$ cat src/rtl/snn_cfg_pkg.sv
`default_nettype none
// ----------------------------------------------------------------------------
// snn_cfg_pkg: shared states, opcodes and region lengths for snn_cfg_scheduler
// Rev 1.0
// ----------------------------------------------------------------------------
package snn_cfg_pkg;

    typedef enum logic [1:0] {
        S_IDLE = 2'd0,
        S_LOAD = 2'd1,
        S_GETT = 2'd2,
        S_RUN  = 2'd3
    } state_e;

    typedef enum logic [1:0] {
        R_W = 2'd0,
        R_D = 2'd1,
        R_P = 2'd2
    } region_e;

    localparam logic [7:0] OP_W   = 8'h01;
    localparam logic [7:0] OP_D   = 8'h02;
    localparam logic [7:0] OP_P   = 8'h03;
    localparam logic [7:0] OP_RUN = 8'h04;

    localparam int CNT_W = 16;
    localparam logic [CNT_W-1:0] DELAY_BYTES = 16'd104;

    function automatic logic [CNT_W-1:0] weight_bytes(input int nbits);
        return CNT_W'(26 * nbits);
    endfunction

    function automatic logic [CNT_W-1:0] param_bytes(input int nbits);
        return CNT_W'((3 * nbits + 7) / 8);
    endfunction

endpackage
`default_nettype wire

$ cat src/rtl/snn_step_timer.sv
`default_nettype none
// ----------------------------------------------------------------------------
// snn_step_timer: step/cycle counters that pace a run of T timesteps
// Rev 1.0
// ----------------------------------------------------------------------------
module snn_step_timer
    import snn_cfg_pkg::*;
#(
    parameter int STEP_CYCLES = 8
) (
    input  logic       clk,
    input  logic       reset,
    input  logic       start,
    input  logic [7:0] T,
    output logic       enable,
    output logic       delay_tick,
    output logic       step_start,
    output logic       last
);

    localparam int CW = $clog2(STEP_CYCLES);
    localparam logic [CW-1:0] C_LAST = CW'(STEP_CYCLES - 1);

    logic          en_q, en_d;
    logic          tick_q, tick_d;
    logic [CW-1:0] c_q, c_d;
    logic [7:0]    s_q, s_d;
    logic [7:0]    t_q, t_d;
    logic          wrap;

    assign wrap       = en_q && (c_q == C_LAST);
    assign last       = wrap && (s_q == t_q - 8'd1);
    // step_start marks the edge that enters c=0 of a step
    assign step_start = start || (wrap && !last);
    assign enable     = en_q;
    assign delay_tick = tick_q;

    always_comb begin
        en_d = en_q;
        c_d  = c_q;
        s_d  = s_q;
        t_d  = t_q;
        if (start) begin
            en_d = 1'b1;
            c_d  = '0;
            s_d  = '0;
            t_d  = T;
        end else if (en_q) begin
            if (wrap) begin
                c_d = '0;
                if (last) begin
                    en_d = 1'b0;
                end else begin
                    s_d = s_q + 8'd1;
                end
            end else begin
                c_d = c_q + 1'b1;
            end
        end
        tick_d = en_d && (c_d == C_LAST);
    end

    always_ff @(posedge clk or posedge reset) begin
        if (reset) begin
            en_q   <= 1'b0;
            tick_q <= 1'b0;
            c_q    <= '0;
            s_q    <= '0;
            t_q    <= '0;
        end else begin
            en_q   <= en_d;
            tick_q <= tick_d;
            c_q    <= c_d;
            s_q    <= s_d;
            t_q    <= t_d;
        end
    end

endmodule
`default_nettype wire

$ cat src/rtl/snn_cfg_scheduler.sv
`default_nettype none
// ----------------------------------------------------------------------------
// snn_cfg_scheduler: byte-stream config loader and timestep sequencer for the SNN core
// Rev 1.0
// ----------------------------------------------------------------------------
module snn_cfg_scheduler
    import snn_cfg_pkg::*;
#(
    parameter int Nbits       = 4,
    parameter int STEP_CYCLES = 8
) (
    input  logic                 clk,
    input  logic                 reset,
    input  logic [7:0]           cfg_data,
    input  logic                 cfg_valid,
    output logic                 cfg_ready,
    input  logic [23:0]          spike_in,
    input  logic [1:0]           core_spikes,
    output logic [23:0]          input_spikes,
    output logic [208*Nbits-1:0] weights,
    output logic [831:0]         delays,
    output logic [Nbits-1:0]     threshold,
    output logic [Nbits-1:0]     decay,
    output logic [Nbits-1:0]     refractory_period,
    output logic                 enable,
    output logic                 delay_tick,
    output logic                 busy,
    output logic                 done,
    output logic                 err,
    output logic [7:0]           spike_cnt0,
    output logic [7:0]           spike_cnt1
);

    localparam logic [CNT_W-1:0] W_LEN = weight_bytes(Nbits);
    localparam logic [CNT_W-1:0] P_LEN = param_bytes(Nbits);
    localparam int PW   = 3 * Nbits;
    localparam int W_IW = $clog2(208 * Nbits);
    localparam int D_IW = $clog2(832);

    state_e               state_q, state_d;
    region_e              region_q, region_d;
    logic [CNT_W-1:0]     cnt_q, cnt_d, region_len;
    logic                 ready_q, ready_d, done_q, done_d, err_q, err_d;
    logic                 xfer, byte_last, run_start;
    logic [208*Nbits-1:0] weights_q;
    logic [831:0]         delays_q;
    logic [PW-1:0]        params_q, params_d;
    logic [23:0]          in_spk_q;
    logic [7:0]           cnt0_q, cnt1_q;
    logic [W_IW-1:0]      w_idx;
    logic [D_IW-1:0]      d_idx;
    logic                 t_enable, t_tick, t_step_start, t_last;

    assign xfer      = cfg_valid && ready_q;
    assign byte_last = (cnt_q == region_len - 1'b1);
    assign w_idx     = W_IW'({cnt_q, 3'b000});
    assign d_idx     = D_IW'({cnt_q, 3'b000});

    always_comb begin
        case (region_q)
            R_W:     region_len = W_LEN;
            R_D:     region_len = DELAY_BYTES;
            default: region_len = P_LEN;
        endcase
    end

    snn_step_timer #(
        .STEP_CYCLES (STEP_CYCLES)
    ) u_timer (
        .clk        (clk),
        .reset      (reset),
        .start      (run_start),
        .T          (cfg_data),
        .enable     (t_enable),
        .delay_tick (t_tick),
        .step_start (t_step_start),
        .last       (t_last)
    );

    always_ff @(posedge clk or posedge reset) begin
        if (reset) begin
            state_q <= S_IDLE;
        end else begin
            state_q <= state_d;
        end
    end

    always_comb begin
        state_d  = state_q;
        region_d = region_q;
        case (state_q)
            S_IDLE: begin
                if (xfer) begin
                    case (cfg_data)
                        OP_W:    begin state_d = S_LOAD; region_d = R_W; end
                        OP_D:    begin state_d = S_LOAD; region_d = R_D; end
                        OP_P:    begin state_d = S_LOAD; region_d = R_P; end
                        OP_RUN:  state_d = S_GETT;
                        default: state_d = S_IDLE;
                    endcase
                end
            end
            S_LOAD:  if (xfer && byte_last) state_d = S_IDLE;
            S_GETT:  if (xfer) state_d = (cfg_data == 8'd0) ? S_IDLE : S_RUN;
            S_RUN:   if (t_last) state_d = S_IDLE;
            default: state_d = S_IDLE;
        endcase
    end

    always_comb begin
        ready_d   = (state_d != S_RUN);
        run_start = (state_q == S_GETT) && xfer && (cfg_data != 8'd0);
        done_d    = ((state_q == S_GETT) && xfer && (cfg_data == 8'd0)) || t_last;
        err_d     = (state_q == S_IDLE) && xfer &&
                    !(cfg_data inside {OP_W, OP_D, OP_P, OP_RUN});
        cnt_d     = '0;
        if (state_q == S_LOAD) begin
            cnt_d = xfer ? (byte_last ? '0 : cnt_q + 1'b1) : cnt_q;
        end
    end

    // Parameter bytes map bit-by-bit so padding beyond 3*Nbits is dropped
    always_comb begin
        params_d = params_q;
        for (int i = 0; i < PW; i++) begin
            if ((i / 8) == int'(cnt_q)) params_d[i] = cfg_data[3'(i % 8)];
        end
    end

    always_ff @(posedge clk or posedge reset) begin
        if (reset) begin
            region_q <= R_W;
            cnt_q    <= '0;
            ready_q  <= 1'b0;
            done_q   <= 1'b0;
            err_q    <= 1'b0;
        end else begin
            region_q <= region_d;
            cnt_q    <= cnt_d;
            ready_q  <= ready_d;
            done_q   <= done_d;
            err_q    <= err_d;
        end
    end

    always_ff @(posedge clk or posedge reset) begin
        if (reset) begin
            weights_q <= '0;
            delays_q  <= '0;
            params_q  <= '0;
        end else if ((state_q == S_LOAD) && xfer) begin
            case (region_q)
                R_W:     weights_q[w_idx +: 8] <= cfg_data;
                R_D:     delays_q[d_idx +: 8]  <= cfg_data;
                default: params_q <= params_d;
            endcase
        end
    end

    always_ff @(posedge clk or posedge reset) begin
        if (reset) begin
            in_spk_q <= '0;
            cnt0_q   <= '0;
            cnt1_q   <= '0;
        end else begin
            if (t_last) begin
                in_spk_q <= '0;
            end else if (t_step_start) begin
                in_spk_q <= spike_in;
            end
            if (run_start) begin
                cnt0_q <= '0;
                cnt1_q <= '0;
            end else if (t_enable) begin
                if (core_spikes[0] && (cnt0_q != 8'hFF)) cnt0_q <= cnt0_q + 8'd1;
                if (core_spikes[1] && (cnt1_q != 8'hFF)) cnt1_q <= cnt1_q + 8'd1;
            end
        end
    end

    assign cfg_ready         = ready_q;
    assign input_spikes      = in_spk_q;
    assign weights           = weights_q;
    assign delays            = delays_q;
    assign threshold         = params_q[Nbits-1:0];
    assign decay             = params_q[2*Nbits-1:Nbits];
    assign refractory_period = params_q[3*Nbits-1:2*Nbits];
    assign enable            = t_enable;
    assign delay_tick        = t_tick;
    assign busy              = (state_q != S_IDLE);
    assign done              = done_q;
    assign err               = err_q;
    assign spike_cnt0        = cnt0_q;
    assign spike_cnt1        = cnt1_q;

endmodule
`default_nettype wire

$ cat config.mk
export PLATFORM = ihp-sg13g2
export DESIGN_NAME = snn_cfg_scheduler
export DESIGN_NICKNAME = d
export VERILOG_FILES = /design/src/rtl/snn_cfg_pkg.sv /design/src/rtl/snn_step_timer.sv /design/src/rtl/snn_cfg_scheduler.sv
export SDC_FILE = /design/constraint.sdc
export NUM_CORES = 2
export LEC_CHECK = 0
export BUFFER_PORTS_ARGS = -buffer_cell sg13g2_buf_2
export CAP_MARGIN = 25
export CELL_PAD_IN_SITES_DETAIL_PLACEMENT = 1
export CELL_PAD_IN_SITES_GLOBAL_PLACEMENT = 2
export CORE_MARGIN = 17
export CORE_UTILIZATION = 39
export CTS_BUF_LIST = sg13g2_buf_4 sg13g2_buf_8
export DETAILED_ROUTE_END_ITERATION = 12
export GPL_TIMING_DRIVEN = 0
export PLACE_DENSITY = 0.87
export SKIP_LAST_GASP = 1
export SYNTH_ARGS = -nofsm -noshare
export SYNTH_HDL_FRONTEND = slang
export SYNTH_HIERARCHICAL = 1
export SYNTH_SLANG_ARGS = --single-unit
$ cat constraint.sdc
create_clock -name clk -period 53.7 [get_ports clk]
set_input_delay 16.11 -clock clk [delete_from_list [all_inputs] [get_ports clk]]
set_output_delay 16.11 -clock clk [all_outputs]
set_load 0.05 [all_outputs]
==> results by stage <==
Pwr:
- The power per unit of standard cell area is 18.21 nW/µm².
- Of the total power, the share spent switching nets is between 20% and 30%.
- The internal power of the cells is 0.002261 W.
- The power share of the combinational group is 11.0%.
- Summed over all nets, the switching power comes to 0.0005976 W.
- In this run the static leakage power is 11250 nW.
- The share of total power dissipated in sequential elements is 63.3%.
- The part of the total power dissipated in the clock network is 25.7%.
- The design draws 0.002870 W.
- Across the VDD grid, the largest voltage drop is 0.5579 mV.

Yosys:
- The share of the synthesized area in the top cell type is 65.99%.
- In the post-synthesis netlist, the cell with the most instances is sg13g2_dfrbpq_1.
- In the synthesized netlist, the cells that appear most often are sg13g2_dfrbpq_1, sg13g2_mux2_1, sg13g2_nand2_1, sg13g2_o21ai_1, sg13g2_buf_2.
- The largest total area in the synthesized netlist belongs to sg13g2_dfrbpq_1.
- Synthesis handed over a netlist of 5654 instances.
- Sequential elements use 65.99% of the synthesized area.
- In the synthesized netlist the dominant register cell turns out to be sg13g2_dfrbpq_1.
- The cell area that synthesis handed to floorplanning was 130400 µm².
- The count of cell types in the netlist is 41.
- The flop and latch count out of synthesis is between 1500 and 2000.
- The number of warnings reported in the yosys synthesis log is 4.
- After synthesis, the cell types taking the most area are sg13g2_dfrbpq_1, sg13g2_mux2_1, sg13g2_o21ai_1.
- The average instance area after synthesis is 23.06 µm².

Setup path:
- The most numerous cell on the critical path is sg13g2_buf_1.
- The critical path starts at cfg_data[0].
- The signal on the critical path passes through buf_2, buf_1, buf_1, or2_1, buf_1, nor2b_1, nor4_1, buf_4, buf_1, buf_8, buf_1, buf_1, buf_1, buf_1, buf_1, inv_1, o21ai_1, buf_1, buf_1, buf_1, buf_1, buf_1, nand2_1, a21oi_1.
- The worst register-to-register path begins at cfg_ready$_DFF_PP0_.
- The startpoint type of the worst setup path is an input port.
- The kind of critical path is in -> reg.
- The kind of capture point of the worst setup path is a flip-flop.
- The data required time at the worst endpoint is 54090 ps.
- In this run the worst path has a maximum fanout of 8.
- The cell with the biggest individual delay on the critical path is sg13g2_buf_1.
- The biggest cell delay along the critical path is approximately 340 ps.
- The worst path arrival time is 20060 ps.

STA:
- For this run, the top clock speed supported by timing is between 0.05 and 0.06 GHz.
- The worst pin sits at a relative slew slack of 42.17%.
- On the final layout, the worst clock skew is 35.67 ps.
- Setup repair after global routing left no endpoint under its margin.
- The shortest clock period the worst path allows after layout is 19670 ps.
- The portion of the clock cycle consumed by the worst path in the final layout is 36.63%.
- The number of endpoints with negative hold slack in the final report is 0.
- The number of max-fanout violations in the final report is 1.
- The final number of max-transition violations was 0.
- The slew of the pin with the lowest slew margin is 1450 ps.
- Setup violations remaining at the end of the flow were counted as 0.
- The worst-case hold slack is 281.7 ps.

Floorplan:
- The die is 612.1 µm tall.
- The total die area is 374700 µm².
- The number of placed I/O pins is roughly 1800.
- The initialized floorplan defines between 150 and 200 standard-cell rows.
- The die is 612.1 µm wide.
- The floorplan step defined a core boundary enclosing 331800 µm².
- Tap insertion was completed with 0 tapcells.
- The starting density of the core is 39.29%.

GRT:
- The total congestion overflow is 0.
- The via count of the first global-routing pass came to 58720.
- Entering global routing, the biggest net connects 17 pins.
- In the global route stage, Metal2 resource usage came out at 38.97%.
- Global routing used around 17% of the available tracks.
- The most utilized layer in the global route result is Metal2.
- The initial antenna violation count is 11.
- The first-pass GRT wire length is roughly 670000 µm.
- Global routing consumed, on the Metal3 layer, approximately 28% of the routing resources.
- The global routing Metal4 resource utilization is 1.207%.

Route:
- The final layout contains routed wiring with a total length of 512100 µm.
- In the routed design, unresolved DRC markers number 0.
- The total iterations of the first detailed-routing run is 5.
- Once detail routing completed, the nets flagged for antenna violations numbered 0.
- Wire segments on Metal4 add up to 25930 µm in the final route.
- The routed length per placed instance is 61.35 µm.
- For this block, the initial DRC count from the detailed router was 4990.
- Summing over every cut layer, the via total after detailed routing is 59160.
- For this block, wires on Metal2 add up to roughly 250000 µm.
- After detailed routing, the Metal3 layer carries 238700 µm of wire.
- The per-cell via count in the routed design is 7.088.

Status:
- The checks that failed: fanout limit.
- The run finished, with violations left.

CTS:
- The buffer type at the clock tree root is sg13g2_buf_8.
- The maximum count of clock buffers along a single path is 4.
- The H-tree generated during clock tree synthesis spans 5 levels.
- Clock tree synthesis inserted a total of approximately 270 buffers.
- The number of hold buffers added after CTS was 0.
- The clock sink count is 1756.
- Post-CTS repair changed the size of 0 cells.
- The clock reaches the later pin of the worst-skew pair after 560 ps.
- After clock tree synthesis, the clock-pin slew on the worst setup and hold paths is 30 ps.
- Buffers added to address setup during post-CTS repair amount to 0.
- The TritonCTS clock tree is built.

Finish:
- After routing the design area is around 160000 µm².
- The post-route core utilization is 47.49%.
- The post-route netlist has 30.88% of its cells at a drive strength greater than 1.
- The area growth from synthesis to layout is 20.88%.
- The count of cells in the finished layout, fillers not included, comes to 8347.
- The number of nets at the end of the flow is 8372.

Placement:
- The congestion estimate from routability-driven global placement came to 0.6401.
- Buffers placed on the I/O ports in this run total about 1800.
- The cell area after placement is 151000 µm².
- Counting tap cells, the placed design contains a total of a little over 8000 instances.
- The HPWL after detailed placement is roughly 420000 µm.

Hold path:
- The launch instance of the worst min-delay path is delays[89]$_DFFE_PP0P_.
- The path category of the worst min-delay check is reg -> reg.

Run:
- The number of violations of the max-capacitance limit is 0.
worst max-delay path: cells and delay by family:
family                 cells  cell delay, ps
AND/OR/NAND/NOR            4             530
buffers and inverters     18            3220
AO/OA/AOI/OAI              2             190
cells by family after synthesis:
| kind of cell | share of synthesized area [%] |
|---|---|
| DFF | 65.99 |
| and+or+nand+nor | 8.460 |
| muxes | 13.20 |
| AOI/OAI and AO/OA | 6.177 |
| buffers and inverters | 5.890 |
| xor gates and xnor gates | 0.2784 |
| other | 0.005567 |
registers in the layout, indices dropped and copies added (netlist names), 3 cells and up:
name          cells
u_timer/c_q       3
cnt_q            16
u_timer/t_q       8
u_timer/s_q       8
params_q          8
input_spikes     24
weights         832
delays          832
spike_cnt0        8
spike_cnt1        8
final timing paths:
check                                               to  slack (ps)  cells after the start
max                        input_spikes[0]$_DFFE_PP0P_       34030                     24
min                             delays[89]$_DFFE_PP0P_         280                      2
min in group asynchronous   u_timer/t_q[5]$_DFFE_PP0P_       15910                      3
min reg2reg                     delays[89]$_DFFE_PP0P_         280                      2
max reg2reg                input_spikes[0]$_DFFE_PP0P_       49490                     23
max in group asynchronous      delays[676]$_DFFE_PP0P_       35930                      9
power by group through the flow:
stage | registers, W | logic, W | clock network [W]
after floorplan | 0.00202 | 0.000127 | 0
after global placement | 0.00206 | 0.000267 | 0
after detailed placement | 0.00184 | 0.000310 | 0
after CTS | 0.00182 | 0.000312 | 0.000716
after global routing | 0.00182 | 0.000332 | 0.000763
final | 0.00182 | 0.000315 | 0.000737
cell usage in the layout (no fill, tap or decap), types with 4 or more instances in the layout:
| master | netlist | final |
|---|---|---|
| sg13g2_a21o_1 | 4 | 4 |
| sg13g2_a21oi_1 | 48 | 48 |
| sg13g2_a21oi_2 | 6 | 6 |
| sg13g2_and2_1 | 32 | 32 |
| sg13g2_and3_1 | 10 | 10 |
| sg13g2_and4_1 | 4 | 4 |
| sg13g2_buf_1 | 174 | 825 |
| sg13g2_buf_2 | 270 | 2024 |
| sg13g2_buf_4 | 176 | 176 |
| sg13g2_buf_8 | 53 | 328 |
| sg13g2_dfrbpq_1 | 1756 | 1756 |
| sg13g2_inv_1 | 20 | 24 |
| sg13g2_mux2_1 | 946 | 946 |
| sg13g2_nand2_1 | 879 | 879 |
| sg13g2_nand2b_1 | 46 | 46 |
| sg13g2_nand3_1 | 44 | 44 |
| sg13g2_nand3b_1 | 7 | 7 |
| sg13g2_nand4_1 | 99 | 99 |
| sg13g2_nor2_1 | 98 | 98 |
| sg13g2_nor2_2 | 7 | 7 |
| sg13g2_nor2b_1 | 17 | 17 |
| sg13g2_nor3_1 | 36 | 36 |
| sg13g2_nor3_2 | 8 | 8 |
| sg13g2_nor4_1 | 9 | 9 |
| sg13g2_nor4_2 | 8 | 8 |
| sg13g2_o21ai_1 | 822 | 822 |
| sg13g2_or2_1 | 17 | 17 |
| sg13g2_or3_2 | 8 | 8 |
| sg13g2_or4_1 | 11 | 11 |
| sg13g2_tielo | 1 | 4 |
| sg13g2_xnor2_1 | 18 | 18 |
| sg13g2_xor2_1 | 7 | 7 |
per-layer routing:
layer	vias up	part of all wire [%]
Metal1	25970	-
Metal2	30960	48
Metal3	2186	47
Metal4	52	5.1
Metal5	-	0.21
final cells by class:
type | instances | area (µm²)
antenna | 3 | 16.33
clock inverter | 7 | 54.43
clock buffer | 275 | 6486
timing repair buffer | 2405 | 20640
multi-input combinational | 3202 | 36650
tie | 4 | 29.03
fill | 20960 | 174200
sequential | 1756 | 86020
buffer | 674 | 7562
inverter | 21 | 116.1
stage by stage:
stage	setup TNS, ps	setup WS (ps)
after floorplan	0	8375
after global placement	-3696540	-3645
after detailed placement	0	33620
after CTS	0	34190
after global routing	0	33920
final	0	34030
No activity file was read; power rests on OpenSTA's default activity.
